The PDK used here is IHP SG13G2 with a modified .lib file: the timing, capacitance and power values were changed, while the .lef, .gds and wire RC files are unchanged. All results below are for the modified .lib, and differ from what the original PDK gives.

<file path="src/rtl/sd_spi_pkg.sv">
// sd_spi_pkg: shared types and constants for the SPI-mode SD card responder.
// Holds the responder state enum, command indices, R1 bit values, filler and
// data-token bytes, and the CRC-16-CCITT byte step used when
// SD_RESP_CRC16_EN is defined.
package sd_spi_pkg;

  // One state per phase of a transaction. The TX states name the byte that
  // goes into the shifter on the next byte-boundary fall. TX_END marks the
  // final byte as already loaded.
  typedef enum logic [3:0] {
    RX_WAIT  = 4'd0,
    RX_CMD   = 4'd1,
    WAIT_NCR = 4'd2,
    TX_R1    = 4'd3,
    TX_R7    = 4'd4,
    WAIT_NAC = 4'd5,
    TX_TOKEN = 4'd6,
    TX_DATA  = 4'd7,
    TX_CRC   = 4'd8,
    TX_END   = 4'd9
  } sd_state_e;

  localparam logic [5:0] CMD0  = 6'd0;
  localparam logic [5:0] CMD8  = 6'd8;
  localparam logic [5:0] CMD17 = 6'd17;
  localparam logic [5:0] CMD41 = 6'd41;
  localparam logic [5:0] CMD55 = 6'd55;

  localparam logic [7:0] R1_IDLE    = 8'h01;
  localparam logic [7:0] R1_ILLEGAL = 8'h04;
  localparam logic [7:0] R1_PARAM   = 8'h40;
  localparam logic [7:0] DATA_TOKEN = 8'hFE;
  localparam logic [7:0] FILL       = 8'hFF;

  // Advance a CRC-16-CCITT (poly 0x1021, MSB first) by one data byte
  function automatic logic [15:0] crc16_step(input logic [15:0] crc,
                                             input logic [7:0]  data);
    logic [15:0] c;
    logic        fb;
    c = crc;
    for (int i = 7; i >= 0; i--) begin
      fb = c[15] ^ data[i];
      c  = {c[14:0], 1'b0} ^ (fb ? 16'h1021 : 16'h0000);
    end
    return c;
  endfunction

endpackage

</file>
<file path="src/rtl/sd_spi_bitif.sv">
// sd_spi_bitif: bit-level front end of the SD/SPI responder.
// Synchronises sclk/mosi/ss with 2-FF chains and detects sclk edges, which
// count only while ss is low. It also holds the 48-bit command shifter and
// the 8-bit MSB-first transmit shifter that drives miso.
module sd_spi_bitif
  import sd_spi_pkg::*;
(
  input  logic        clock_i,
  input  logic        reset_i,
  input  logic        sclk_i,
  input  logic        mosi_i,
  input  logic        ss_i,
  input  logic        rx_shift_i,
  input  logic        tx_load_i,
  input  logic        tx_shift_i,
  input  logic        tx_clear_i,
  input  logic [7:0]  tx_byte_i,
  output logic        rise_o,
  output logic        fall_o,
  output logic        mosi_s_o,
  output logic        ss_s_o,
  output logic [47:0] frame_o,
  output logic        miso_o
);

  logic [1:0]  sclk_sync_q;
  logic [1:0]  mosi_sync_q;
  logic [1:0]  ss_sync_q;
  logic        sclk_prev_q;
  logic [47:0] rx_q, rx_d;
  logic [7:0]  tx_q, tx_d;
  logic        unused_rx;

  // Two-flop synchronisers plus a delayed copy of sclk for edge detection
  always_ff @(posedge clock_i or posedge reset_i) begin
    if (reset_i) begin
      sclk_sync_q <= 2'b00;
      mosi_sync_q <= 2'b11;
      ss_sync_q   <= 2'b11;
      sclk_prev_q <= 1'b0;
    end else begin
      sclk_sync_q <= {sclk_sync_q[0], sclk_i};
      mosi_sync_q <= {mosi_sync_q[0], mosi_i};
      ss_sync_q   <= {ss_sync_q[0], ss_i};
      sclk_prev_q <= sclk_sync_q[1];
    end
  end

  // Edges are combinational so miso can move on the clock after detection.
  assign rise_o   = sclk_sync_q[1] & ~sclk_prev_q & ~ss_sync_q[1];
  assign fall_o   = ~sclk_sync_q[1] & sclk_prev_q & ~ss_sync_q[1];
  assign mosi_s_o = mosi_sync_q[1];
  assign ss_s_o   = ss_sync_q[1];

  // Command shifter: the parent decodes on the 48th rise, so frame_o already
  // includes the bit being sampled on that rise.
  always_comb begin
    rx_d = rx_q;
    if (rx_shift_i) rx_d = {rx_q[46:0], mosi_sync_q[1]};
  end

  assign frame_o   = {rx_q[46:0], mosi_sync_q[1]};
  assign unused_rx = rx_q[47];

  // Transmit shifter: clear (idle high) beats load, which beats shift.
  always_comb begin
    tx_d = tx_q;
    if (tx_clear_i)      tx_d = FILL;
    else if (tx_load_i)  tx_d = tx_byte_i;
    else if (tx_shift_i) tx_d = {tx_q[6:0], 1'b1};
  end

  // Shifter registers
  always_ff @(posedge clock_i or posedge reset_i) begin
    if (reset_i) begin
      rx_q <= '0;
      tx_q <= FILL;
    end else begin
      rx_q <= rx_d;
      tx_q <= tx_d;
    end
  end

  assign miso_o = tx_q[7];

endmodule

</file>
<file path="src/rtl/sd_spi_responder.sv">
// sd_spi_responder: SPI-mode SD card end for closing the loop on the SDIF host.
// Decodes CMD0/8/17/55/ACMD41 and answers with R1 and R7 responses. For
// CMD17 it also sends one data block read from a byte-wide memory port.
// Optional SD_RESP_CRC16_EN: the two bytes after the block carry the real
// CRC-16-CCITT. Without it those two bytes are 0xFF.
module sd_spi_responder
  import sd_spi_pkg::*;
#(
  parameter int NCR_BYTES   = 1,
  parameter int NAC_BYTES   = 2,
  parameter int INIT_POLLS  = 2,
  parameter int BLOCK_BYTES = 512
) (
  input  logic        clock,
  input  logic        reset,
  input  logic        sclk,
  input  logic        mosi,
  input  logic        ss,
  output logic        miso,
  output logic [31:0] mem_addr,
  output logic        mem_rd,
  input  logic [7:0]  mem_rdata,
  output logic        initialized,
  output logic [5:0]  last_cmd,
  output logic        busy,
  output logic [3:0]  state_dbg
);

  localparam logic [15:0] NCR_LAST   = 16'(NCR_BYTES - 1);
  localparam logic [15:0] NAC_LAST   = 16'(NAC_BYTES - 1);
  localparam logic [15:0] BLOCK_LAST = 16'(BLOCK_BYTES - 1);
  localparam logic [7:0]  POLLS_MAX  = 8'(INIT_POLLS);

  sd_state_e   state_q, state_d;
  logic [5:0]  bit_cnt_q, bit_cnt_d;
  logic [2:0]  bit_pos_q, bit_pos_d;
  logic [15:0] cnt_q, cnt_d;
  logic [7:0]  r1_q, r1_d;
  logic [31:0] arg_q, arg_d;
  logic [5:0]  last_cmd_q, last_cmd_d;
  logic        init_q, init_d;
  logic        app_q, app_d;
  logic [7:0]  polls_q, polls_d;
  logic        data_ph_q, data_ph_d;
  logic        is_cmd8_q, is_cmd8_d;
  logic [31:0] mem_addr_q, addr_d;
  logic        mem_rd_q, rd_d;
  logic        rd_pend_q;
  logic [7:0]  data_q;
`ifdef SD_RESP_CRC16_EN
  logic [15:0] crc_q, crc_d;
`endif

  logic        rise, fall, mosi_s, ss_s, miso_w;
  logic [47:0] frame;
  logic        rx_shift, tx_load, tx_shift, tx_clear;
  logic [7:0]  tx_byte, idle_bit;
  logic        unused_frame;

  sd_spi_bitif u_bitif (
    .clock_i   (clock),
    .reset_i   (reset),
    .sclk_i    (sclk),
    .mosi_i    (mosi),
    .ss_i      (ss),
    .rx_shift_i(rx_shift),
    .tx_load_i (tx_load),
    .tx_shift_i(tx_shift),
    .tx_clear_i(tx_clear),
    .tx_byte_i (tx_byte),
    .rise_o    (rise),
    .fall_o    (fall),
    .mosi_s_o  (mosi_s),
    .ss_s_o    (ss_s),
    .frame_o   (frame),
    .miso_o    (miso_w)
  );

  // Start/transmission bits were checked on the fly; CRC7 and stop are ignored
  assign unused_frame = ^{frame[47:46], frame[7:0]};

  // Memory port: mem_rd is a one-cycle strobe with mem_addr valid in the
  // same cycle. mem_rdata is captured exactly one clock later. No
  // backpressure exists, so each strobe is one completed read.

  // Next-state, command decode and byte sequencing
  always_comb begin
    state_d    = state_q;
    bit_cnt_d  = bit_cnt_q;
    bit_pos_d  = bit_pos_q;
    cnt_d      = cnt_q;
    r1_d       = r1_q;
    arg_d      = arg_q;
    last_cmd_d = last_cmd_q;
    init_d     = init_q;
    app_d      = app_q;
    polls_d    = polls_q;
    data_ph_d  = data_ph_q;
    is_cmd8_d  = is_cmd8_q;
    addr_d     = mem_addr_q;
    rd_d       = 1'b0;
`ifdef SD_RESP_CRC16_EN
    crc_d      = crc_q;
`endif
    rx_shift   = 1'b0;
    tx_load    = 1'b0;
    tx_shift   = 1'b0;
    tx_clear   = 1'b0;
    tx_byte    = FILL;
    idle_bit   = {7'd0, ~init_q};

    // The address advances after each strobe, ready for the next byte.
    if (mem_rd_q) addr_d = mem_addr_q + 32'd1;

    if (ss_s && (state_q != RX_WAIT)) begin
      // Host dropped the card mid-transaction: abandon it and idle miso high.
      state_d  = RX_WAIT;
      tx_clear = 1'b1;
    end else begin
      case (state_q)
        RX_WAIT: begin
          if (rise && !mosi_s) begin
            state_d   = RX_CMD;
            bit_cnt_d = 6'd1;
            rx_shift  = 1'b1;
          end
        end
        RX_CMD: begin
          if (rise) begin
            rx_shift = 1'b1;
            if ((bit_cnt_q == 6'd1) && !mosi_s) begin
              state_d = RX_WAIT;
            end else if (bit_cnt_q == 6'd47) begin
              state_d    = WAIT_NCR;
              cnt_d      = 16'd0;
              bit_pos_d  = 3'd7;
              last_cmd_d = frame[45:40];
              arg_d      = frame[39:8];
              is_cmd8_d  = 1'b0;
              data_ph_d  = 1'b0;
              app_d      = 1'b0;
              case (frame[45:40])
                CMD0: begin
                  r1_d    = R1_IDLE;
                  init_d  = 1'b0;
                  polls_d = 8'd0;
                end
                CMD8: begin
                  r1_d      = idle_bit;
                  is_cmd8_d = 1'b1;
                end
                CMD55: begin
                  r1_d  = idle_bit;
                  app_d = 1'b1;
                end
                CMD41: begin
                  if (!app_q) begin
                    r1_d = R1_ILLEGAL | idle_bit;
                  end else if (polls_q < POLLS_MAX) begin
                    r1_d    = R1_IDLE;
                    polls_d = polls_q + 8'd1;
                  end else begin
                    r1_d   = 8'h00;
                    init_d = 1'b1;
                  end
                end
                CMD17: begin
                  if (init_q) begin
                    r1_d      = 8'h00;
                    data_ph_d = 1'b1;
                    addr_d    = frame[39:8];
`ifdef SD_RESP_CRC16_EN
                    crc_d     = 16'h0000;
`endif
                  end else begin
                    r1_d = R1_ILLEGAL | idle_bit;
                  end
                end
                default: r1_d = R1_ILLEGAL | idle_bit;
              endcase
            end else begin
              bit_cnt_d = bit_cnt_q + 6'd1;
            end
          end
        end
        default: begin
          // Transmit states: shift on every fall, load a new byte after bit 0.
          if (fall) begin
            if (bit_pos_q != 3'd7) begin
              tx_shift  = 1'b1;
              bit_pos_d = bit_pos_q + 3'd1;
            end else begin
              tx_load   = 1'b1;
              bit_pos_d = 3'd0;
              cnt_d     = cnt_q + 16'd1;
              case (state_q)
                WAIT_NCR: begin
                  tx_byte = FILL;
                  if (cnt_q == NCR_LAST) begin
                    state_d = TX_R1;
                    cnt_d   = 16'd0;
                  end
                end
                TX_R1: begin
                  tx_byte = r1_q;
                  cnt_d   = 16'd0;
                  if (is_cmd8_q)      state_d = TX_R7;
                  else if (data_ph_q) state_d = WAIT_NAC;
                  else                state_d = TX_END;
                end
                TX_R7: begin
                  case (cnt_q[1:0])
                    2'd2:    tx_byte = {4'h0, arg_q[11:8]};
                    2'd3:    tx_byte = arg_q[7:0];
                    default: tx_byte = 8'h00;
                  endcase
                  if (cnt_q == 16'd3) state_d = TX_END;
                end
                WAIT_NAC: begin
                  tx_byte = FILL;
                  if (cnt_q == NAC_LAST) begin
                    state_d = TX_TOKEN;
                    cnt_d   = 16'd0;
                  end
                end
                TX_TOKEN: begin
                  tx_byte = DATA_TOKEN;
                  state_d = TX_DATA;
                  cnt_d   = 16'd0;
                  rd_d    = 1'b1;
                end
                TX_DATA: begin
                  tx_byte = data_q;
`ifdef SD_RESP_CRC16_EN
                  crc_d   = crc16_step(crc_q, data_q);
`endif
                  if (cnt_q == BLOCK_LAST) begin
                    state_d = TX_CRC;
                    cnt_d   = 16'd0;
                  end else begin
                    rd_d = 1'b1;
                  end
                end
                TX_CRC: begin
`ifdef SD_RESP_CRC16_EN
                  tx_byte = (cnt_q == 16'd0) ? crc_q[15:8] : crc_q[7:0];
`else
                  tx_byte = FILL;
`endif
                  if (cnt_q == 16'd1) state_d = TX_END;
                end
                default: begin
                  tx_byte = FILL;
                  state_d = RX_WAIT;
                end
              endcase
            end
          end
        end
      endcase
    end
  end

  // State and control registers
  always_ff @(posedge clock or posedge reset) begin
    if (reset) begin
      state_q    <= RX_WAIT;
      bit_cnt_q  <= 6'd0;
      bit_pos_q  <= 3'd0;
      cnt_q      <= 16'd0;
      r1_q       <= 8'h00;
      arg_q      <= 32'd0;
      last_cmd_q <= 6'd0;
      init_q     <= 1'b0;
      app_q      <= 1'b0;
      polls_q    <= 8'd0;
      data_ph_q  <= 1'b0;
      is_cmd8_q  <= 1'b0;
      mem_addr_q <= 32'd0;
      mem_rd_q   <= 1'b0;
      rd_pend_q  <= 1'b0;
      data_q     <= 8'h00;
`ifdef SD_RESP_CRC16_EN
      crc_q      <= 16'h0000;
`endif
    end else begin
      state_q    <= state_d;
      bit_cnt_q  <= bit_cnt_d;
      bit_pos_q  <= bit_pos_d;
      cnt_q      <= cnt_d;
      r1_q       <= r1_d;
      arg_q      <= arg_d;
      last_cmd_q <= last_cmd_d;
      init_q     <= init_d;
      app_q      <= app_d;
      polls_q    <= polls_d;
      data_ph_q  <= data_ph_d;
      is_cmd8_q  <= is_cmd8_d;
      mem_addr_q <= addr_d;
      mem_rd_q   <= rd_d;
      rd_pend_q  <= mem_rd_q;
      if (rd_pend_q) data_q <= mem_rdata;
`ifdef SD_RESP_CRC16_EN
      crc_q      <= crc_d;
`endif
    end
  end

  assign miso        = miso_w;
  assign mem_addr    = mem_addr_q;
  assign mem_rd      = mem_rd_q;
  assign initialized = init_q;
  assign last_cmd    = last_cmd_q;
  assign busy        = (state_q != RX_WAIT);
  assign state_dbg   = state_q;

endmodule
</file>
<file path="config.mk">
export PLATFORM = ihp-sg13g2
export DESIGN_NAME = sd_spi_responder
export DESIGN_NICKNAME = d
export VERILOG_FILES = /design/src/rtl/sd_spi_pkg.sv /design/src/rtl/sd_spi_bitif.sv /design/src/rtl/sd_spi_responder.sv
export SDC_FILE = /design/constraint.sdc
export NUM_CORES = 1
export LEC_CHECK = 0
export BUFFER_PORTS_ARGS = -buffer_cell sg13g2_buf_4
export CORE_AREA = 18 18 186 189
export DETAILED_ROUTE_END_ITERATION = 16
export DIE_AREA = 0 0 204 207
export GPL_ROUTABILITY_DRIVEN = 1
export LIB_FILES = /design/modified/sg13g2_stdcell_typ_1p20V_25C.lib
export PLACE_DENSITY = 0.71
export REMOVE_ABC_BUFFERS = 1
export SLEW_MARGIN = 5
export SYNTH_ARGS = -nofsm -noshare
export SYNTH_HDL_FRONTEND = slang
export SYNTH_SLANG_ARGS = --single-unit
</file>
<file path="constraint.sdc">
create_clock -name clock -period 2.97 [get_ports clock]
set_clock_uncertainty 0.05 [all_clocks]
set_input_delay 0.297 -clock clock [delete_from_list [all_inputs] [get_ports clock]]
set_output_delay 0.297 -clock clock [all_outputs]
set_load 0.02 [all_outputs]
</file>
<file path="ihp-sg13g2_excerpts/config.mk">
# From ihp-sg13g2/config.mk (excerpt)
# The design's config.mk overrides what is set with ?=.
export DONT_USE_CELLS += \
sg13g2_lgcp_1 \
sg13g2_sighold \
sg13g2_slgcp_1 \
sg13g2_dfrbp_2
export IO_PLACER_V ?= Metal2
export IO_PLACER_H ?= Metal3
export MIN_ROUTING_LAYER    ?= Metal2
export MAX_ROUTING_LAYER    ?= Metal5
</file>
<file path="ihp-sg13g2_excerpts/tech.lef">
# From ihp-sg13g2/lef/sg13g2_tech.lef (excerpt)
LAYER Metal1
  TYPE ROUTING ;
  DIRECTION HORIZONTAL ;
  PITCH 0.42 ;
  WIDTH 0.16 ;
END Metal1
LAYER Metal2
  TYPE ROUTING ;
  DIRECTION VERTICAL ;
  PITCH 0.48 ;
  WIDTH 0.20 ;
END Metal2
LAYER Metal3
  TYPE ROUTING ;
  DIRECTION HORIZONTAL ;
  PITCH 0.42 ;
  WIDTH 0.20 ;
END Metal3
LAYER Metal4
  TYPE ROUTING ;
  DIRECTION VERTICAL ;
  PITCH 0.48 ;
  WIDTH 0.20 ;
END Metal4
LAYER Metal5
  TYPE ROUTING ;
  DIRECTION HORIZONTAL ;
  PITCH 0.42 ;
  WIDTH 0.20 ;
END Metal5
# From ihp-sg13g2/lef/sg13g2_stdcell.lef (excerpt)
SITE CoreSite
  CLASS CORE ;
  SIZE 0.48 BY 3.78 ;
END CoreSite
</file>
<file path="ihp-sg13g2_excerpts/setRC.tcl">
# From ihp-sg13g2/setRC.tcl (excerpt)
# kohm/um and pF/um, for estimates until the routed wires are extracted.
set_layer_rc -layer Metal2 -resistance 2.53519E-03 -capacitance 1.69121E-04
set_layer_rc -layer Metal3 -resistance 1.54329E-03 -capacitance 1.82832E-04
set_layer_rc -layer Metal4 -resistance 6.31424E-04 -capacitance 1.66454E-04
set_layer_rc -layer Metal5 -resistance 6.84051E-04 -capacitance 8.57431E-05
set_wire_rc -signal -resistance 2.07259E-03 -capacitance 1.73072E-04
set_wire_rc -clock -resistance 2.48603E-03 -capacitance 1.44812E-04
</file>
<file path="ihp-sg13g2_excerpts/modified/cells.lib">
/* Modified .lib (not the original IHP SG13G2 values) */
/* Excerpt of the modified library that the flow read. Cells: for some kinds of gate, the type with
   the most instances after synthesis (run 1). Some cells of the worst setup path after layout (run
   1) are included. Delay tables are given for some arcs of that path, cut to the rows and columns
   near its slews and loads. Where several tables fit an arc's edges, the slowest sets its delay;
   tables that set no delay on this path are left out. Further tables are examples, with their first
   few index points only. Other cells, attributes and tables are omitted. */
/* /design/modified/sg13g2_stdcell_typ_1p20V_25C.lib (modified) */
library (sg13g2_stdcell_typ_1p20V_25C) {
  delay_model : table_lookup;
  capacitive_load_unit (1,pf);
  leakage_power_unit : "1pW";
  time_unit : "1ns";
  voltage_unit : "1V";
  nom_voltage : 1.2;
  power_lut_template (POWER_7x7ds1) {
    variable_1 : input_transition_time;
    variable_2 : total_output_net_capacitance;
  }
  lu_table_template (TIMING_DELAY_7x7ds1) {
    variable_1 : input_net_transition;
    variable_2 : total_output_net_capacitance;
  }
  power_lut_template (passive_POWER_7x1ds1) {
    variable_1 : input_transition_time;
  }
  cell (sg13g2_a21oi_1) {
    area : 9.072;
    cell_leakage_power : 56.0937;
    pin (Y) {
      direction : "output";
      function : "!((A1*A2)+B1)";
      timing () {
        related_pin : "B1";
        timing_sense : negative_unate;
        timing_type : combinational;
        when : "(A1 * !A2)";
        cell_fall (TIMING_DELAY_7x7ds1) {
          index_1 ("0.0186, 0.0966");
          index_2 ("0.001, 0.0234, 0.039");
          values ( \
            "0.0213707, 0.071379, 0.104717", \
            "0.0422866, 0.115702, 0.151951" \
          );
        }
      }
    }
    pin (A1) {
      direction : "input";
      capacitance : 0.00241114;
      rise_capacitance : 0.00238874;
      fall_capacitance : 0.00243354;
    }
    pin (A2) {
      direction : "input";
      capacitance : 0.00243959;
      rise_capacitance : 0.00247666;
      fall_capacitance : 0.00240253;
    }
    pin (B1) {
      direction : "input";
      capacitance : 0.00230263;
      rise_capacitance : 0.00235904;
      fall_capacitance : 0.00224623;
    }
  }
  cell (sg13g2_and2_1) {
    area : 9.072;
    cell_leakage_power : 63.3006;
    pin (X) {
      direction : "output";
      function : "(A*B)";
    }
    pin (A) {
      direction : "input";
      capacitance : 0.00277139;
      rise_capacitance : 0.00277336;
      fall_capacitance : 0.00276941;
    }
    pin (B) {
      direction : "input";
      capacitance : 0.00276437;
      rise_capacitance : 0.00282256;
      fall_capacitance : 0.00270619;
    }
  }
  cell (sg13g2_and4_1) {
    area : 14.5152;
    pin (X) {
      direction : "output";
      function : "(A*B*C*D)";
      timing () {
        related_pin : "A";
        timing_sense : positive_unate;
        timing_type : combinational;
        cell_rise (TIMING_DELAY_7x7ds1) {
          index_1 ("0.0966, 0.174, 0.3294");
          index_2 ("0.001, 0.0234");
          values ( \
            "0.0891932, 0.140996", \
            "0.104423, 0.156795", \
            "0.127417, 0.181038" \
          );
        }
      }
    }
    pin (A) {
      direction : "input";
      capacitance : 0.00258305;
      rise_capacitance : 0.00256848;
      fall_capacitance : 0.00259762;
    }
    pin (B) {
      direction : "input";
      capacitance : 0.00272041;
      rise_capacitance : 0.00275798;
      fall_capacitance : 0.00268283;
    }
    pin (C) {
      direction : "input";
      capacitance : 0.0027154;
      rise_capacitance : 0.00276312;
      fall_capacitance : 0.00266768;
    }
    pin (D) {
      direction : "input";
      capacitance : 0.00272407;
      rise_capacitance : 0.00278208;
      fall_capacitance : 0.00266605;
    }
  }
  cell (sg13g2_buf_1) {
    area : 7.2576;
    cell_leakage_power : 48.5395;
    pin (X) {
      direction : "output";
      function : "A";
      timing () {
        related_pin : "A";
        timing_sense : positive_unate;
        timing_type : combinational;
        cell_fall (TIMING_DELAY_7x7ds1) {
          index_1 ("0.0186, 0.0966");
          index_2 ("0.001, 0.0234, 0.039, 0.0648");
          values ( \
            "0.032146, 0.0658135, 0.0870921, 0.122102", \
            "0.0521436, 0.086703, 0.108022, 0.14306" \
          );
        }
      }
    }
    pin (A) {
      direction : "input";
      capacitance : 0.00264817;
      rise_capacitance : 0.00268249;
      fall_capacitance : 0.00261384;
    }
  }
  cell (sg13g2_dfrbpq_1) {
    area : 48.9888;
    cell_leakage_power : 260.363;
    pin (Q) {
      direction : "output";
      function : "IQ";
      timing () {
        related_pin : "CLK";
        timing_sense : non_unate;
        timing_type : rising_edge;
        cell_rise (TIMING_DELAY_7x7ds1) {
          index_1 ("0.0186, 0.0966, 0.174");
          index_2 ("0.001, 0.0234, 0.039");
          values ( \
            "0.139118, 0.197185, 0.235736", \
            "0.172556, 0.231135, 0.269789", \
            "0.195401, 0.253873, 0.292517" \
          );
        }
      }
    }
    pin (CLK) {
      direction : "input";
      capacitance : 0.00246502;
      rise_capacitance : 0.00264272;
      fall_capacitance : 0.00225769;
      internal_power () {
        rise_power (passive_POWER_7x1ds1) {
          index_1 ("0.0186, 0.0966");
          values ( \
            "0.0173435, 0.016737" \
          );
        }
      }
    }
    pin (D) {
      direction : "input";
      capacitance : 0.00126346;
      rise_capacitance : 0.00125448;
      fall_capacitance : 0.00127245;
    }
    pin (RESET_B) {
      direction : "input";
      capacitance : 0.00452713;
      rise_capacitance : 0.00453597;
      fall_capacitance : 0.00451976;
    }
    ff (IQ,IQN) {
      clear : "RESET_B'";
      clocked_on : "CLK";
      next_state : "D";
    }
  }
  cell (sg13g2_inv_1) {
    area : 5.4432;
    cell_leakage_power : 37.1719;
    pin (Y) {
      direction : "output";
      function : "!(A)";
      timing () {
        related_pin : "A";
        timing_sense : negative_unate;
        timing_type : combinational;
        cell_rise (TIMING_DELAY_7x7ds1) {
          index_1 ("0.0186, 0.0966, 0.174");
          index_2 ("0.001, 0.0234, 0.039");
          values ( \
            "0.0135727, 0.056032, 0.0845704", \
            "0.02629, 0.0840701, 0.113746", \
            "0.0326431, 0.10628, 0.139416" \
          );
        }
      }
    }
    pin (A) {
      direction : "input";
      capacitance : 0.00346961;
      rise_capacitance : 0.00353223;
      fall_capacitance : 0.00340701;
    }
  }
  cell (sg13g2_mux2_1) {
    area : 18.144;
    cell_leakage_power : 135.486;
    pin (X) {
      direction : "output";
      function : "(!S*A0)+(S*A1)";
      timing () {
        related_pin : "A0";
        timing_sense : positive_unate;
        timing_type : combinational;
        cell_rise (TIMING_DELAY_7x7ds1) {
          index_1 ("0.0186, 0.0966");
          index_2 ("0.001, 0.0234");
          values ( \
            "0.0575442, 0.108982", \
            "0.0834113, 0.135091" \
          );
        }
      }
      internal_power () {
        related_pin : "S";
        rise_power (POWER_7x7ds1) {
          index_1 ("0.0186, 0.0966");
          index_2 ("0.001, 0.0234");
          values ( \
            "0.0131613, 0.0137132", \
            "0.0130289, 0.0135528" \
          );
        }
      }
    }
    pin (A0) {
      direction : "input";
      capacitance : 0.00286397;
      rise_capacitance : 0.0029077;
      fall_capacitance : 0.00282022;
    }
    pin (A1) {
      direction : "input";
      capacitance : 0.00297115;
      rise_capacitance : 0.00301471;
      fall_capacitance : 0.00292759;
    }
    pin (S) {
      direction : "input";
      capacitance : 0.00520182;
      rise_capacitance : 0.00524949;
      fall_capacitance : 0.00515415;
    }
  }
  cell (sg13g2_nand2_1) {
    area : 7.2576;
    cell_leakage_power : 64.9965;
    pin (Y) {
      direction : "output";
      function : "!(A*B)";
    }
    pin (A) {
      direction : "input";
      capacitance : 0.00352083;
      rise_capacitance : 0.00357172;
      fall_capacitance : 0.00346995;
    }
    pin (B) {
      direction : "input";
      capacitance : 0.00363331;
      rise_capacitance : 0.00377716;
      fall_capacitance : 0.00348944;
    }
  }
  cell (sg13g2_nand3_1) {
    area : 9.072;
    pin (Y) {
      direction : "output";
      function : "!(A*B*C)";
      timing () {
        related_pin : "B";
        timing_sense : negative_unate;
        timing_type : combinational;
        cell_fall (TIMING_DELAY_7x7ds1) {
          index_1 ("0.0966, 0.174, 0.3294, 0.6408");
          index_2 ("0.001, 0.0234");
          values ( \
            "0.0436155, 0.122686", \
            "0.0530403, 0.140036", \
            "0.0657481, 0.16969", \
            "0.0833569, 0.217629" \
          );
        }
      }
    }
    pin (A) {
      direction : "input";
      capacitance : 0.00351332;
      rise_capacitance : 0.0035572;
      fall_capacitance : 0.00346944;
    }
    pin (B) {
      direction : "input";
      capacitance : 0.00367158;
      rise_capacitance : 0.00380019;
      fall_capacitance : 0.00354297;
    }
    pin (C) {
      direction : "input";
      capacitance : 0.00363459;
      rise_capacitance : 0.00378231;
      fall_capacitance : 0.00348687;
    }
  }
  cell (sg13g2_nor2_1) {
    area : 7.2576;
    cell_leakage_power : 34.8279;
    pin (Y) {
      direction : "output";
      function : "!(A+B)";
      timing () {
        related_pin : "A";
        timing_sense : negative_unate;
        timing_type : combinational;
        cell_rise (TIMING_DELAY_7x7ds1) {
          index_1 ("0.0966, 0.174");
          index_2 ("0.0234, 0.039");
          values ( \
            "0.142828, 0.205885", \
            "0.161837, 0.225698" \
          );
        }
      }
      timing () {
        related_pin : "B";
        timing_sense : negative_unate;
        timing_type : combinational;
        cell_rise (TIMING_DELAY_7x7ds1) {
          index_1 ("0.0186, 0.0966");
          index_2 ("0.001, 0.0234");
          values ( \
            "0.0248106, 0.117519", \
            "0.0408228, 0.142232" \
          );
        }
      }
    }
    pin (A) {
      direction : "input";
      capacitance : 0.00316231;
      rise_capacitance : 0.00313267;
      fall_capacitance : 0.00319195;
    }
    pin (B) {
      direction : "input";
      capacitance : 0.00303582;
      rise_capacitance : 0.00311248;
      fall_capacitance : 0.00295915;
    }
  }
  cell (sg13g2_o21ai_1) {
    area : 9.072;
    cell_leakage_power : 94.98;
    pin (Y) {
      direction : "output";
      function : "!((A1+A2)*B1)";
      timing () {
        related_pin : "A1";
        timing_sense : negative_unate;
        timing_type : combinational;
        cell_rise (TIMING_DELAY_7x7ds1) {
          index_1 ("0.0186, 0.0966, 0.174");
          index_2 ("0.001, 0.0234");
          values ( \
            "0.0394365, 0.13194", \
            "0.0562555, 0.151059", \
            "0.0671916, 0.167421" \
          );
        }
      }
      internal_power () {
        related_pin : "B1";
        rise_power (POWER_7x7ds1) {
          index_1 ("0.0186, 0.0966, 0.174");
          index_2 ("0.001, 0.0234");
          values ( \
            "0.00255469, 0.00332939", \
            "0.00232333, 0.00297335", \
            "0.00254701, 0.00275514" \
          );
        }
      }
    }
    pin (A1) {
      direction : "input";
      capacitance : 0.00364127;
      rise_capacitance : 0.00374131;
      fall_capacitance : 0.00354123;
    }
    pin (A2) {
      direction : "input";
      capacitance : 0.00360785;
      rise_capacitance : 0.00380974;
      fall_capacitance : 0.00340595;
    }
    pin (B1) {
      direction : "input";
      capacitance : 0.0034664;
      rise_capacitance : 0.00356359;
      fall_capacitance : 0.00336921;
    }
  }
  cell (sg13g2_or2_1) {
    area : 9.072;
    cell_leakage_power : 60.8944;
    pin (X) {
      direction : "output";
      function : "(A+B)";
      timing () {
        related_pin : "A";
        timing_sense : positive_unate;
        timing_type : combinational;
        cell_rise (TIMING_DELAY_7x7ds1) {
          index_1 ("0.0186, 0.0966");
          index_2 ("0.001, 0.0234, 0.039");
          values ( \
            "0.0518574, 0.112554, 0.152512", \
            "0.086048, 0.147226, 0.187233" \
          );
        }
      }
    }
    pin (A) {
      direction : "input";
      capacitance : 0.00219719;
      rise_capacitance : 0.00218878;
      fall_capacitance : 0.00220559;
    }
    pin (B) {
      direction : "input";
      capacitance : 0.00204444;
      rise_capacitance : 0.00209057;
      fall_capacitance : 0.00199829;
    }
  }
  cell (sg13g2_xor2_1) {
    area : 14.5152;
    cell_leakage_power : 92.4085;
    pin (X) {
      direction : "output";
      function : "(A^B)";
      timing () {
        related_pin : "A";
        timing_sense : non_unate;
        timing_type : combinational;
        cell_rise (TIMING_DELAY_7x7ds1) {
          index_1 ("0.0186, 0.0966, 0.174");
          index_2 ("0.001, 0.0234");
          values ( \
            "0.0317121, 0.10296", \
            "0.0471634, 0.120834", \
            "0.056619, 0.13588" \
          );
        }
      }
    }
    pin (A) {
      direction : "input";
      capacitance : 0.00591763;
      rise_capacitance : 0.00598806;
      fall_capacitance : 0.00584719;
    }
    pin (B) {
      direction : "input";
      capacitance : 0.00528968;
      rise_capacitance : 0.00537327;
      fall_capacitance : 0.00520608;
    }
  }
}
</file>
The following results are with the modified .lib, not the original.
======== Yosys cells after proc, flatten, opt, wreduce, memory -nomap -nowiden ========
Index checks and enable logic that the tools add are counted.
storage, ports and cells
  flip-flop bits (word level) ............. 169
  latch bits .............................. 0
  memory bits (writable) .................. 0
  ROM bits ................................ 0
  input port bits ......................... 13
  output and inout bits ................... 46
  word-level logic and storage cells ...... 187
  memories kept ........................... 0
operators by class
  add/subtract/negate cells ............... 5
  multiply operators ...................... 0
  div/mod/pow operators ................... 0
  magnitude comparators ................... 1
  equality and inequality tests ........... 38
  shifts and indexed selects .............. 0
  muxes and demuxes ....................... 87
  bitwise gates (word level) .............. 11
  reductions and logical operators ........ 23
operators by type and width
  kind                   count
  $mux 32                8
  $mux 16                8
  $mux 8                 9
  $pmux 16 s4            1
  $mux 4                 14
  $add 32x1->32 const B  1
  $pmux 16 s2            1
  $pmux 8 s2             2
  $pmux 8 s4             1
  $pmux 4 s7             1
  $ne 5x3->1 const B     5
  $mux 1                 24
  $mux 6                 4
  $mux 3                 7
  $eq 6x6->1 const B     3
  $add 16x1->16 const B  1
  $eq 16x1->1 const B    1
  $eq 16x2->1 const B    1
  $eq 16x9->1 const B    1
  $eq 4x3->1 const B     4
  $logic_not 16->1       1
  $ne 2x2->1 const B     8
  $reduce_and 8->1       2
  $pmux 3 s4             1
  other kinds (33)       56

======== Depth between registers and ports, before layout ========
Gate-level depths: netlist (run 1).
  depth after elaboration ................. 9
  mapped depth ............................ 10
  mapped depth without buffers ............ 6

======== Cells and area by module ========
From an unflattened synthesis (run 1), not the netlist that was laid out.
second synthesis, totals
  cells, all modules ...................... 773
  area total of the unflattened synthesis .. 14560.0 µm²
modules (own cells, without submodules)
  module            instances  cells an instance  area an instance (µm²)  sequential area each (µm²)
  sd_spi_responder  1          614                10122.0                 5045.8
  sd_spi_bitif      1          159                4438.0                  3037.3

======== Worst setup path after synthesis (run 1) ========
Ideal clock, no wire load.
  path type ............................... reg-to-reg
  from .................................... register mem_rd_q, in the netlist mem_rd
  to ...................................... register mem_addr_q[31], in the netlist mem_addr[31]
  setup time .............................. 106 ps
  data arrival time ....................... 954 ps
  data required time ...................... 2814 ps
  path slack .............................. 1860 ps
  cell stages (with the launch flop) ...... 8
  buffers on the path ..................... 1
  clock period less this slack ............ 1110 ps
  path through ............................ dfrbpq_1 > nand4_1 > or4_1 > buf_4 > nor3_2 > nand4_1 > xor2_1 > a21oi_2
between the ends
  word-level cells in the longest chain between the ends .. 8
ends and longest elaborated chain
  element                   RTL line                 text
  start: declaration        sd_spi_responder.sv:47   logic mem_rd_q, rd_d;
  start signal: assignment  sd_spi_responder.sv:300  mem_rd_q <= rd_d;
  $mux 32 *                 sd_spi_responder.sv:113  if (mem_rd_q) addr_d = mem_addr_q + 32'd1;
  $mux 32                   sd_spi_responder.sv:168  if (init_q) begin
  $mux 32                   sd_spi_responder.sv:142  case (frame[45:40])
  $mux 32                   sd_spi_responder.sv:133  end else if (bit_cnt_q == 6'd47) begin
  $mux 32                   sd_spi_responder.sv:131  if ((bit_cnt_q == 6'd1) && !mosi_s) begin
  $mux 32                   sd_spi_responder.sv:129  if (rise) begin
  $mux 32                   sd_spi_responder.sv:120  case (state_q)
  $mux 32 *                 sd_spi_responder.sv:115  if (ss_s && (state_q != RX_WAIT)) begin
  named net addr_d[31]      sd_spi_responder.sv:46   logic [31:0] mem_addr_q, addr_d;
  end signal: assignment    sd_spi_responder.sv:299  mem_addr_q <= addr_d;
  end: declaration          sd_spi_responder.sv:46
Mark *: on every way through the listed nets, which the timed path passes. The rest lies on a longest branch.
A chain may end at the register's enable or synchronous reset.

======== Final worst setup path (run 1) ========
  from .................................... register bit_cnt_q[0]
  to ...................................... register mem_addr_q[17], in the netlist mem_addr[17]
between the ends
  word-level cells in the longest chain between the ends .. 6
  elaborated cells between the ends (all ways) .. 8
  those cells by class .................... eq/ne: 2; mux: 5; reduce/logical: 1
ends and longest elaborated chain
  element                                       RTL line                                          text
  start: declaration                            sd_spi_responder.sv:35                            logic [5:0] bit_cnt_q, bit_cnt_d;
  start signal: assignment                      sd_spi_responder.sv:288                           bit_cnt_q <= bit_cnt_d;
  $eq 6x6->1 or $eq 6x1->1 (tied branches)      sd_spi_responder.sv:133, sd_spi_responder.sv:131
  $mux 32 or $logic_and 1x1->1 (tied branches)  sd_spi_responder.sv:133, sd_spi_responder.sv:131
  $mux 32 *                                     sd_spi_responder.sv:131
  $mux 32 *                                     sd_spi_responder.sv:129
  $mux 32 *                                     sd_spi_responder.sv:120
  $mux 32 *                                     sd_spi_responder.sv:115
  named net addr_d[17]                          sd_spi_responder.sv:46
Marked as above.

======== Use of the excerpt's cells after synthesis (run 1) ========
cells by type
  cell type                      count  area of all instances (µm²)
  dfrbpq_1                       163    7985.2
  mux2_1                         78     1415.2
  nor2_1                         66     479.0
  o21ai_1                        55     499.0
  a21oi_1                        54     489.9
  nand2_1                        36     261.3
  buf_1                          31     225.0
  nand3_1                        28     254.0
  and2_1                         26     235.9
  inv_1                          26     141.5
  xor2_1                         23     333.8
  and4_1                         12     174.2
  or2_1                          6      54.4
  types not in the excerpt (20)  147    1656.0
  total                          751    14204.4

======== Worst setup path after layout (run 1), arc by arc ========
Extracted parasitics: loads include the wires, and delays are computed at the effective capacitance, not at the whole load.
launch
  path type ............................... reg-to-reg
  launch clock arrival .................... 0.2214 ns
arc by arc
  cell type  pins      transitions   input wire delay (ns)  input transition (ns)  fanout  load (pF)  cell delay (ns)
  dfrbpq_1   CLK -> Q  rise -> rise  0.0000                 0.0137                 7       0.0343     0.2217
  and4_1     A -> X    rise -> rise  0.0005                 0.1285                 4       0.0229     0.1460
  nand3b_1   C -> Y    rise -> fall  0.0005                 0.0707                 5       0.0255     0.1261
  nor2_1     A -> Y    fall -> rise  0.0003                 0.1262                 5       0.0286     0.1711
  nand3_1    B -> Y    rise -> fall  0.0003                 0.1741                 2       0.0087     0.0830
  buf_1      A -> X    fall -> fall  0.0000                 0.0593                 8       0.0397     0.0985
  buf_1      A -> X    fall -> fall  0.0008                 0.0780                 6       0.0281     0.0880
  buf_1      A -> X    fall -> fall  0.0003                 0.0569                 8       0.0294     0.0840
  buf_1      A -> X    fall -> fall  0.0004                 0.0592                 8       0.0279     0.0826
  nor2_1     B -> Y    fall -> rise  0.0003                 0.0564                 1       0.0038     0.0448
  a21oi_1    B1 -> Y   rise -> fall  0.0000                 0.0390                 1       0.0025     0.0307
at the end point
  data arrival time ....................... 1.4014 ns
  data required time ...................... 3.0375 ns
  path slack .............................. 1.6361 ns

The following results are with the modified .lib, not the original.
==> results of run 1 <==
[sequential cells by signal (all words and copies together), names as in the netlist, 8 cells and up]
register,flops
mem_addr,32
arg_q,12
u_bitif.tx_q,8
data_q,8
polls_q,8
u_bitif.rx_q,45
cnt_q,16
[kinds of logic after synthesis]
kind of cell	after synthesis	synth area share [%]
buf+inv	74	3.70
xor+xnor	35	3.58
flops	163	56.2
simple gates	261	16.9
mux	78	9.96
compound gates	140	9.60
[worst max-delay path by stage]
stage / end / cells after the start
6_report: mem_addr[17] / 10
5_1_grt: state_dbg[3] / 6
4_1_cts: mem_addr[17] / 10
3_5_place_dp: mem_addr[17] / 10
3_3_place_gp: mem_addr[19] / 10
2_1_floorplan: state_dbg[3] / 6
[critical path, cell delays in order (launching register included)]
cell and delay [ns]:
dfrbpq_1 0.22, and4_1 0.15, nand3b_1 0.13, nor2_1 0.17, nand3_1 0.08, buf_1 0.10, buf_1 0.09, buf_1 0.08
buf_1 0.08, nor2_1 0.04, a21oi_1 0.03
[report_power, final]
part	internal [mW]	switching [mW]
combinational	0.308	0.305
clock	2.00	0.727
sequential	4.86	0.0501
[stage by stage]
step | setup WS (ns) | utilization, % | instance area, µm²
3_3_place_gp | 1.67 | 53.0 | 15100
6_report | 1.64 | 58.3 | 16600
3_5_place_dp | 1.62 | 53.0 | 15100
2_1_floorplan | -0.401 | - | 13800
4_1_cts | 1.62 | 58.3 | 16600
5_1_grt | 1.51 | 58.3 | 16600
[layer usage]
layer	global-route usage (%)	share of wire [%]	wire [µm]	vias up
Metal1	-	-	-	3010
Metal2	21.3	54	13400	2794
Metal3	11.5	42	10300	172
Metal4	0.161	3.4	838	0
Metal5	0	0	0	-
[area by class of cell]
| cell class | instances | area share (%) |
|---|---|---|
| clock buffer | 52 | 9.18 |
| multi-input combinational | 514 | 34.3 |
| inverter | 26 | 0.851 |
| timing repair buffer | 118 | 7.68 |
| sequential | 163 | 48.0 |
[layout by cell type, fill, tap and decap left out, types with 6 or more instances in the layout]
master,n
dfrbpq_1,163
mux2_1,78
nor2_1,66
buf_1,63
buf_4,58
o21ai_1,55
a21oi_1,54
nand2_1,36
buf_8,33
nand3_1,28
inv_1,26
and2_1,26
xor2_1,23
nor3_1,19
nand4_1,18
buf_16,16
nand3b_1,14
a22oi_1,14
a21o_1,13
and4_1,12
xnor2_1,12
nand2b_1,11
nor4_1,9
or2_1,6
==> reports/qor.csv, run 1 <==
stage,metric,value,unit
status,status,"complete, but fails checks",
status,failing checks,fanout limit,
clock_network,H-tree levels,5,
placement,HPWL after DPL,18.2,mm
route,drt first pass iters,4,
route,routed vias,5976,
cells_and_area,FILL cells,1417,
cells_and_area,flip-flop and latch area,0.00799,mm²
grt,number of global-route vias before repair,6082,
timing,slew margin rel.,82.3,%
clock_network,CTS max path bufs,3,
setup_path,worst endpoint required time,3.04,ns
die,Tapcells,0,
timing,"Setup violations, final",0,
setup_path,CP endpoint kind,flop,
power_and_ir_drop,VDD IR max,0.00383,V
die,Initial Util,49.9,%
route,via density per instance,6.85,
synthesis,YS warnings,1,
timing,crit path time final,1.33,ns
synthesis,post-synthesis average cell area,18.9,µm²
cells_and_area,Layout Cells excl Fill,873,
power_and_ir_drop,Leakage,426,nW
route,wire per inst,28.1,µm
clock_network,post-cts resize count,0,
clock_network,worst skew pair latency,0.23,ns
timing,Min Hold Slack,0.0897,ns
die,die width,204,µm
setup_path,kind of critical path,flop to flop,
hold_path,Min-Delay Endpoint,u_bitif.sclk_sync_q[0],
synthesis,Area contributors post-synth,"dfrbpq_1, mux2_1, o21ai_1",
synthesis,most frequent cell after synthesis,dfrbpq_1,
cells_and_area,proportion of layout cells with a drive suffix above 1,12.9,%
grt,largest net degree at the start of global routing,17,
hold_path,class of the worst hold path,input pin to flop,
power_and_ir_drop,overall power,8.25,mW
timing,Worst Tran Pin Value,0.443,ns
timing,final setup TNS,0,ns
setup_path,Worst Path Max Fanout,8,
timing,max-fanout violation count,1,
cells_and_area,n_diodes,0,
timing,final slew viol count,0,
grt,initial antenna violation count,0,
die,DIE HEIGHT,207,µm
power_and_ir_drop,Power per Cell Area,497,mW/mm²
placement,gp weighted congestion,0.470,
route,DRT antenna net count,0,
clock_network,clk sinks,163,
setup_path,Reg2Reg Depth,10,
timing,unrepaired setup endpoints after global routing,false,
cells_and_area,NumNets Final,885,
hold_path,hold wc startpoint,sclk,
setup_path,worst r2r src,bit_cnt_q[0],
synthesis,sequential element share of the synthesized area,56.2,%
clock_network,postcts setup bufs,0,
placement,port bufs,58,
synthesis,synthesized flop and latch total,163,
timing,maximum operating frequency,0.750,GHz
die,Rows,45,
clock_network,hold_buf cts,0,
setup_path,CP Data Arrival Time,1.40,ns
die,I/O pin cnt,59,
grt,first-pass GRT wire length,39.3,mm
setup_path,Critical R2R Capture,mem_addr[17],
hold_path,Hold Path Cell Cnt,1,
synthesis,"area leader, netlist",dfrbpq_1,
cells_and_area,synth-to-layout area growth,17.0,%
synthesis,top cell type's share of synthesized area,56.2,%
synthesis,Post-Synthesis Cell Area,0.0142,mm²
synthesis,Post-Syn Instances,751,
synthesis,synth unique cells,33,
timing,Final Cycle Share,44.9,%
die,die area,0.0422,mm²
setup_path,CP Launch Type,flop,
setup_path,Worst Setup SP,bit_cnt_q[0],
cells_and_area,footprint of the multi-input gates,0.00569,mm²
grt,GRT overflow,0,
grt,GRT Overall Usage,7.92,%
synthesis,ys flop type,dfrbpq_1,
timing,final hold violations,0,
placement,dpl cells,821,
clock_network,CTS tree,done,
route,DRC viols,0,
route,Iter 0 DRT Violations,267,
clock_network,Root Buffer,buf_8,
setup_path,internal reg-to-reg setup slack,1.64,ns
clock_network,clock slew at reported path FFs,0.01,ns
die,Core Area,0.0285,mm²
synthesis,Synth top cells by count,"dfrbpq_1, mux2_1, nor2_1, o21ai_1, a21oi_1",
clock_network,CTS buffer count,49,
route,total wire length,24.6,mm
run,max-cap violation count,0,
(Power assumes the default switching activity.)
==> run 2, diff against run 1 <==
ABC_AREA = 1   (was unset)
CORE_AREA = 18 18 183 186   (was 18 18 186 189)
DIE_AREA = 0 0 201 204   (was 0 0 204 207)
PLACE_DENSITY = 0.74   (was 0.71)
clock period = 1.07 ns   (was 2.97 ns; I/O delays follow)
The following results are with the modified .lib, not the original.
==> run 2 against run 1 <==
  * The flow finishes with violations (fanout limit, setup timing)
  * Sequential power increased to 2.8 times the previous value
  * Clock-buffer cell count unchanged
  * Setup slack got worse by 2.1 ns
  * Utilization increased by 9.9 points
  * Cell area increased by 12%
  * Critical endpoint is now mem_addr[29]
  * Largest cell class unchanged
  * Highest routed layer unchanged
==> reports/qor.csv, run 2 <==
stage,metric,value,unit,change
cells_and_area,Largest register FFs,45,,unchanged
power_and_ir_drop,Flop pwr share,59.0,%,-0.5 points
route,drt first pass iters,5,,+1
power_and_ir_drop,switching power,3.16,mW,+190%
cells_and_area,synth-to-layout area growth,36.4,%,
setup_path,CP Launch Type,flop,,
die,I/O pin cnt,59,,unchanged
placement,port bufs,58,,unchanged
clock_network,clock slew at reported path FFs,0.02,ns,about the same
synthesis,synthesized flop and latch total,163,,unchanged
route,routed vias,7063,,+18%
timing,unrepaired setup endpoints after global routing,true,,
clock_network,Root Buffer,buf_8,,
die,Rows,44,,-2.2%
placement,placed cell areas,0.0159,mm²,+5.0%
clock_network,clk sinks,163,,unchanged
setup_path,worst endpoint required time,1.13,ns,-1.91 ns
grt,largest net degree at the start of global routing,17,,unchanged
status,status,"complete, but fails checks",,
clock_network,H-tree levels,5,,unchanged
synthesis,most frequent cell after synthesis,dfrbpq_1,,
route,Iter 0 DRT Violations,434,,+63%
synthesis,"area leader, netlist",dfrbpq_1,,
synthesis,sequential element share of the synthesized area,58.3,%,+2.1 points
grt,first-pass GRT wire length,44.2,mm,+13%
power_and_ir_drop,Comb pwr share,8.0,%,+0.6 points
grt,GRT Overall Usage,9.02,%,+1.1 points
cells_and_area,FILL cells,1216,,-14%
setup_path,kind of critical path,flop to flop,,
clock_network,CTS tree,done,,
cells_and_area,NumNets Final,1215,,+37%
placement,DP Worst Slack,-0.428,ns,-2.05 ns
synthesis,XOR/XNOR Fraction of Synth Area,0.848,%,-2.7 points
cells_and_area,"commonest non-fill, non-tap cell in the layout",buf_1,,
route,DRT antenna net count,0,,unchanged
timing,final setup TNS,-8.07,ns,-8.07 ns
placement,dpl cells,1076,,+31%
status,failing checks,"fanout limit, setup timing",,
setup_path,CP endpoint kind,flop,,
synthesis,complex-gate fraction of the synthesized area,12.0,%,+2.4 points
grt,number of global-route vias before repair,7120,,+17%
timing,Final Cycle Share,148,%,+100 points
synthesis,Synth top cells by count,"dfrbpq_1, nand2_1, inv_1, o21ai_1, nand3_1",,
synthesis,Post-Syn Instances,858,,+14%
route,Metal4 routed WL,1.15,mm,+37%
hold_path,class of the worst hold path,input pin to asynchronous set/reset pin,,
setup_path,Worst Path Max Fanout,3,,-5
synthesis,combinational family with the most area after synthesis,simple AND/OR/NAND/NOR gates,,
power_and_ir_drop,Power per Cell Area,1240,mW/mm²,+150%
clock_network,worst skew pair latency,0.22,ns,about the same
placement,gp weighted congestion,0.484,,+2.9%
setup_path,Reg2Reg Depth,21,,+11
route,DR WL Metal3,11.5,mm,+12%
die,DIE HEIGHT,204,µm,-1.4%
cells_and_area,proportion of layout cells with a drive suffix above 1,20.5,%,+7.6 points
power_and_ir_drop,Leakage,353,nW,-17%
timing,crit path time final,1.58,ns,+0.250 ns
run,max-cap violation count,0,,unchanged
synthesis,post-synthesis simple-gate area fraction,20.5,%,+3.6 points
placement,HPWL after DPL,18.6,mm,+1.7%
power_and_ir_drop,clock network fraction of total power,33.0,%,about the same
clock_network,CTS buffer count,49,,unchanged
route,wire per inst,23.4,µm,-17%
timing,slew margin rel.,93.1,%,+11 points
synthesis,post-synthesis mux area share,1.19,%,-8.8 points
cells_and_area,n_diodes,0,,unchanged
power_and_ir_drop,VDD IR max,0.0679,V,+1700%
power_and_ir_drop,Internal,20.0,mW,+180%
synthesis,post-synthesis average cell area,16.0,µm²,-16%
timing,maximum operating frequency,0.631,GHz,-16%
synthesis,synth unique cells,27,,-18%
timing,min setup slack post-route,-0.514,ns,-2.15 ns
cells_and_area,Layout Cells excl Fill,1203,,+38%
power_and_ir_drop,switch share,13.6,%,+0.52 points
route,wl on Metal2,15.5,mm,+16%
route,DRC viols,0,,unchanged
synthesis,top cell type's share of synthesized area,58.3,%,+2.1 points
timing,max-fanout violation count,1,,unchanged
timing,"Setup violations, final",41,,+41
grt,initial antenna violation count,0,,unchanged
synthesis,Area contributors post-synth,"dfrbpq_1, o21ai_1, nand2_1",,
timing,Min Hold Slack,0.0828,ns,-0.00692 ns
timing,final hold violations,0,,unchanged
synthesis,ys flop type,dfrbpq_1,,
cells_and_area,"leading cell types in the layout, fill and taps excluded","buf_1, dfrbpq_1, nand2_1",,
die,Initial Util,50.0,%,+0.18 points
clock_network,CTS max path bufs,3,,unchanged
setup_path,CP Data Arrival Time,1.65,ns,+0.25 ns
synthesis,YS warnings,1,,unchanged
route,via density per instance,5.87,,-14%
die,Tapcells,0,,unchanged
route,total wire length,28.2,mm,+15%
synthesis,Post-Synthesis Cell Area,0.0137,mm²,-3.6%
cells_and_area,largest register by flop count,u_bitif.rx_q,,
cells_and_area,cell area after layout,0.0187,mm²,+12%
die,Core Area,0.0274,mm²,-3.9%
die,die area,0.0410,mm²,-2.9%
grt,GRT overflow,0,,unchanged
timing,final slew viol count,0,,unchanged
timing,Worst Tran Pin Value,0.174,ns,-0.269 ns
die,die width,201,µm,-1.5%
==> run 2: cell types whose count changed in the layout (fill, tap and decap cells not counted), moves of 12 or more <==
| cell | delta |
|---|---|
| buf_8 | +17 |
| a21oi_1 | -46 |
| buf_2 | +37 |
| and2_1 | -22 |
| nand2b_1 | +12 |
| o21ai_1 | +80 |
| inv_1 | +104 |
| mux2_1 | -69 |
| nor2_1 | -37 |
| and4_1 | -12 |
| nand3_1 | +24 |
| xor2_1 | -19 |
| buf_1 | +123 |
| nand2_1 | +100 |
==> run 2: layer usage <==
layer / global-route usage, % / part of all wire (%) / up-vias
Metal5: 0 / 0 / -
Metal1: - / - / 3657
Metal4: 0.306 / 4.1 / 0
Metal3: 14.1 / 41 / 192
Metal2: 22.5 / 55 / 3214
==> run 2: worst paths after layout <==
kind | startpoint | to | slack (ns)
max in group asynchronous | reset | u_bitif.tx_q[5] | 0.51
min in group clock | u_bitif.mosi_sync_q[0] | u_bitif.mosi_sync_q[1] | 0.12
max | mem_addr[1] | mem_addr[29] | -0.51
min | reset | mem_addr[16] | 0.08
min reg2reg | u_bitif.mosi_sync_q[0] | u_bitif.mosi_sync_q[1] | 0.12
max reg2reg | mem_addr[1] | mem_addr[29] | -0.51
==> run 2: logic make-up (layout without fill, tap and decap cells) <==
family	Yosys count	in the layout
buffers and inverters	170	515
multiplexers	9	9
XOR/XNOR	8	8
AO/OA/AOI/OAI	173	173
AND/OR/NAND/NOR	335	335
flip-flops	163	163
==> run 2: critical path, cell delays in order (launching register included) <==
cell,delay [ns]
dfrbpq_1,0.16
nand3_1,0.08
nor2b_2,0.05
nand4_1,0.10
nor2b_2,0.06
buf_2,0.05
nand4_1,0.06
buf_2,0.06
nor2b_2,0.04
nand4_1,0.06
buf_2,0.06
nor3_2,0.06
nand4_1,0.10
nor2_2,0.06
nand4_1,0.09
nor2b_2,0.06
nand4_1,0.06
buf_2,0.06
nor2b_2,0.06
buf_2,0.05
xnor2_1,0.03
o21ai_1,0.04
==> run 2: layout make-up <==
type | instances | area [µm²] | area share (%)
inverter | 144 | 835 | 4.47
multi-input combinational | 525 | 5000 | 26.8
clock buffer | 52 | 1530 | 8.17
sequential | 163 | 7990 | 42.8
timing repair buffer | 319 | 3340 | 17.9
==> run 2: through the flow <==
stage | util [%] | power [mW]
detailed placement | 57.9 | 15.3
CTS | 66.6 | 23.0
global placement | 57.9 | 15.2
global route | 68.2 | 23.7
floorplan | - | 14.6
finish | 68.2 | 23.2
==> run 2: power by group through the flow <==
stage               Combinational [mW]  Sequential, mW  Clock [mW]
floorplan                        0.861            13.8           0
global placement                  1.51            13.7           0
detailed placement                1.54            13.7           0
CTS                               1.64            13.7        7.66
global route                      2.01            13.7        7.97
finish                            1.85            13.7        7.64
==> run 2: what timing repair did <==
item,CTS,global route
endpoints found under the setup margin,67,92
pin swaps,15,27
setup buffers,116,33
endpoints found under the hold margin,11,0
hold buffers,11,0
gates resized for setup,43,90
==> run 3, diff against run 2 <==
ABC_AREA = unset   (was 1)
CORE_AREA = 18 18 186 189   (was 18 18 183 186)
DIE_AREA = 0 0 204 207   (was 0 0 201 204)
The following results are with the modified .lib, not the original.
==> run 3 against run 2 <==
  * The flow finishes with violations (fanout limit)
  * Total power is essentially flat
  * Global-route usage is 0.92 points lower
  * Worst hold slack improved by 0.034 ns
  * Clock-buffer cell count unchanged
  * Via count is 12% lower
  * Setup slack gained 0.56 ns
  * Flip-flop and latch count is the same
  * Sequential share of layout area up 2.7 points
  * Register-to-register slack better by 0.56 ns
  * Non-clock buffer count shrank 110
  * Die area increased by 3.0%
  * Sequential power is essentially flat
  * Critical path type unchanged
  * Critical endpoint is now u_bitif.tx_q[6]
==> reports/qor.csv, run 3 (synthesis gave the netlist of run 1 again) <==
stage,metric,value,unit,change
status,status,"complete, but fails checks",,
status,failing checks,fanout limit,,
cells_and_area,synth-to-layout area growth,23.7,%,
timing,final slew viol count,0,,unchanged
clock_network,Root Buffer,buf_8,,
timing,maximum operating frequency,0.975,GHz,+54%
clock_network,CTS tree,done,,
route,Iter 0 DRT Violations,314,,-28%
cells_and_area,"leading cell types in the layout, fill and taps excluded","dfrbpq_1, buf_1, mux2_1",,
die,Initial Util,49.9,%,-0.18 points
route,total wire length,25.5,mm,-9.3%
die,I/O pin cnt,59,,unchanged
cells_and_area,Largest register FFs,45,,unchanged
placement,port bufs,58,,unchanged
cells_and_area,n_diodes,0,,unchanged
cells_and_area,"commonest non-fill, non-tap cell in the layout",dfrbpq_1,,
clock_network,CTS max path bufs,3,,unchanged
cells_and_area,footprint of the multi-input gates,0.00576,mm²,+15%
route,DRC viols,0,,unchanged
power_and_ir_drop,Power per Cell Area,1320,mW/mm²,+6.3%
cells_and_area,largest register by flop count,u_bitif.rx_q,,
timing,Worst Tran Pin Value,0.238,ns,+0.0645 ns
die,Tapcells,0,,unchanged
die,Rows,45,,+2.3%
route,wire per inst,26.5,µm,+13%
timing,crit path time final,1.03,ns,-0.558 ns
cells_and_area,flip-flop and latch area,0.00799,mm²,about the same
clock_network,H-tree levels,5,,unchanged
timing,final hold violations,0,,unchanged
clock_network,clk sinks,163,,unchanged
setup_path,Worst Path Max Fanout,7,,+4
route,DRT antenna net count,0,,unchanged
die,die area,0.0422,mm²,+3.0%
route,via density per instance,6.47,,+10%
clock_network,clock slew at reported path FFs,0.02,ns,about the same
die,Core Area,0.0285,mm²,+4.1%
clock_network,CTS buffer count,49,,unchanged
power_and_ir_drop,Leakage,404,nW,+14%
die,die width,204,µm,+1.5%
run,max-cap violation count,0,,unchanged
cells_and_area,post-layout util,61.6,%,-6.6 points
setup_path,CP Launch Type,flop,,
grt,initial antenna violation count,0,,unchanged
timing,min setup slack post-route,0.0442,ns,+0.558 ns
setup_path,worst endpoint required time,1.14,ns,about the same
placement,gp weighted congestion,0.495,,+2.4%
clock_network,worst skew pair latency,0.23,ns,about the same
setup_path,CP endpoint kind,flop,,
cells_and_area,proportion of layout cells with a drive suffix above 1,16.0,%,-4.6 points
grt,number of global-route vias before repair,6354,,-11%
grt,first-pass GRT wire length,40.7,mm,-7.9%
power_and_ir_drop,VDD IR max,0.0167,V,-75%
route,routed vias,6240,,-12%
setup_path,kind of critical path,flop to flop,,
grt,GRT overflow,0,,unchanged
cells_and_area,FILL cells,1361,,+12%
timing,max-fanout violation count,1,,unchanged
timing,"Setup violations, final",0,,-100%
timing,Final Cycle Share,95.9,%,-52 points
route,drt first pass iters,4,,-1
cells_and_area,NumNets Final,976,,-20%
placement,placed cell areas,0.0157,mm²,-1.0%
grt,GRT Overall Usage,8.10,%,-0.92 points
hold_path,class of the worst hold path,flop to flop,,
setup_path,CP Data Arrival Time,1.10,ns,-0.55 ns
placement,DP Worst Slack,0.00503,ns,+0.433 ns
grt,largest net degree at the start of global routing,17,,unchanged
placement,HPWL after DPL,18.9,mm,+1.8%
timing,slew margin rel.,90.5,%,-2.6 points
die,DIE HEIGHT,207,µm,+1.5%
timing,Min Hold Slack,0.117,ns,+0.0340 ns
cells_and_area,cell area after layout,0.0176,mm²,-6.0%
run 3: path summary, 6_finish.rpt:
kind                                         from                      to  slack (ns)  cells past startpoint
max                                  state_dbg[2]         u_bitif.tx_q[6]        0.04                      9
min                        u_bitif.mosi_sync_q[0]  u_bitif.mosi_sync_q[1]        0.12                      0
max reg2reg                          state_dbg[2]         u_bitif.tx_q[6]        0.04                      9
min reg2reg                u_bitif.mosi_sync_q[0]  u_bitif.mosi_sync_q[1]        0.12                      0
max in group asynchronous                   reset            mem_addr[19]        0.56                      5
min in group asynchronous                   reset             last_cmd[0]        0.19                      3
run 3: layout make-up:
class                   count  area share (%)
inverters                  26           0.806
flip-flops and latches    163            45.5
clock buffers              52            8.69
repair buffers            209            12.2
multi-input cells         514            32.8
run 3: metrics by stage:
step / setup TNS [ns] / power [mW] / instances
floorplan: -289.75 / 15.0 / 703
global placement: 0 / 15.4 / 890
detailed placement: 0 / 15.5 / 890
CTS: 0 / 23.1 / 955
global route: -0.0134 / 23.7 / 964
finish: 0 / 23.2 / 964
run 3: where the power goes:
group          switching (mW)  internal, mW
logic                   0.926          1.02
registers               0.112          13.5
clock network            2.03          5.56
run 3: worst max-delay path, stage by stage (launching register included):
cell,delay [ns]
dfrbpq_1,0.16
buf_1,0.10
buf_2,0.09
nor2b_2,0.10
nand2_1,0.04
a21oi_1,0.07
buf_1,0.09
nand3_1,0.06
a21oi_1,0.08
a21o_1,0.09
run 3: what timing repair did:
item	in CTS	in global routing
hold buffers	11	0
setup buffers	2	9
pin swaps	3	8
endpoints found under the setup margin	5	77
gates resized for setup	0	21
hold endpoints to repair	11	0
run 3: metal layers:
layer	vias up	routed length [µm]	track usage [%]
Metal1	3194	-	-
Metal2	2868	14000	21.4
Metal3	174	10500	12.0
Metal4	4	956	0.237
Metal5	-	40	0
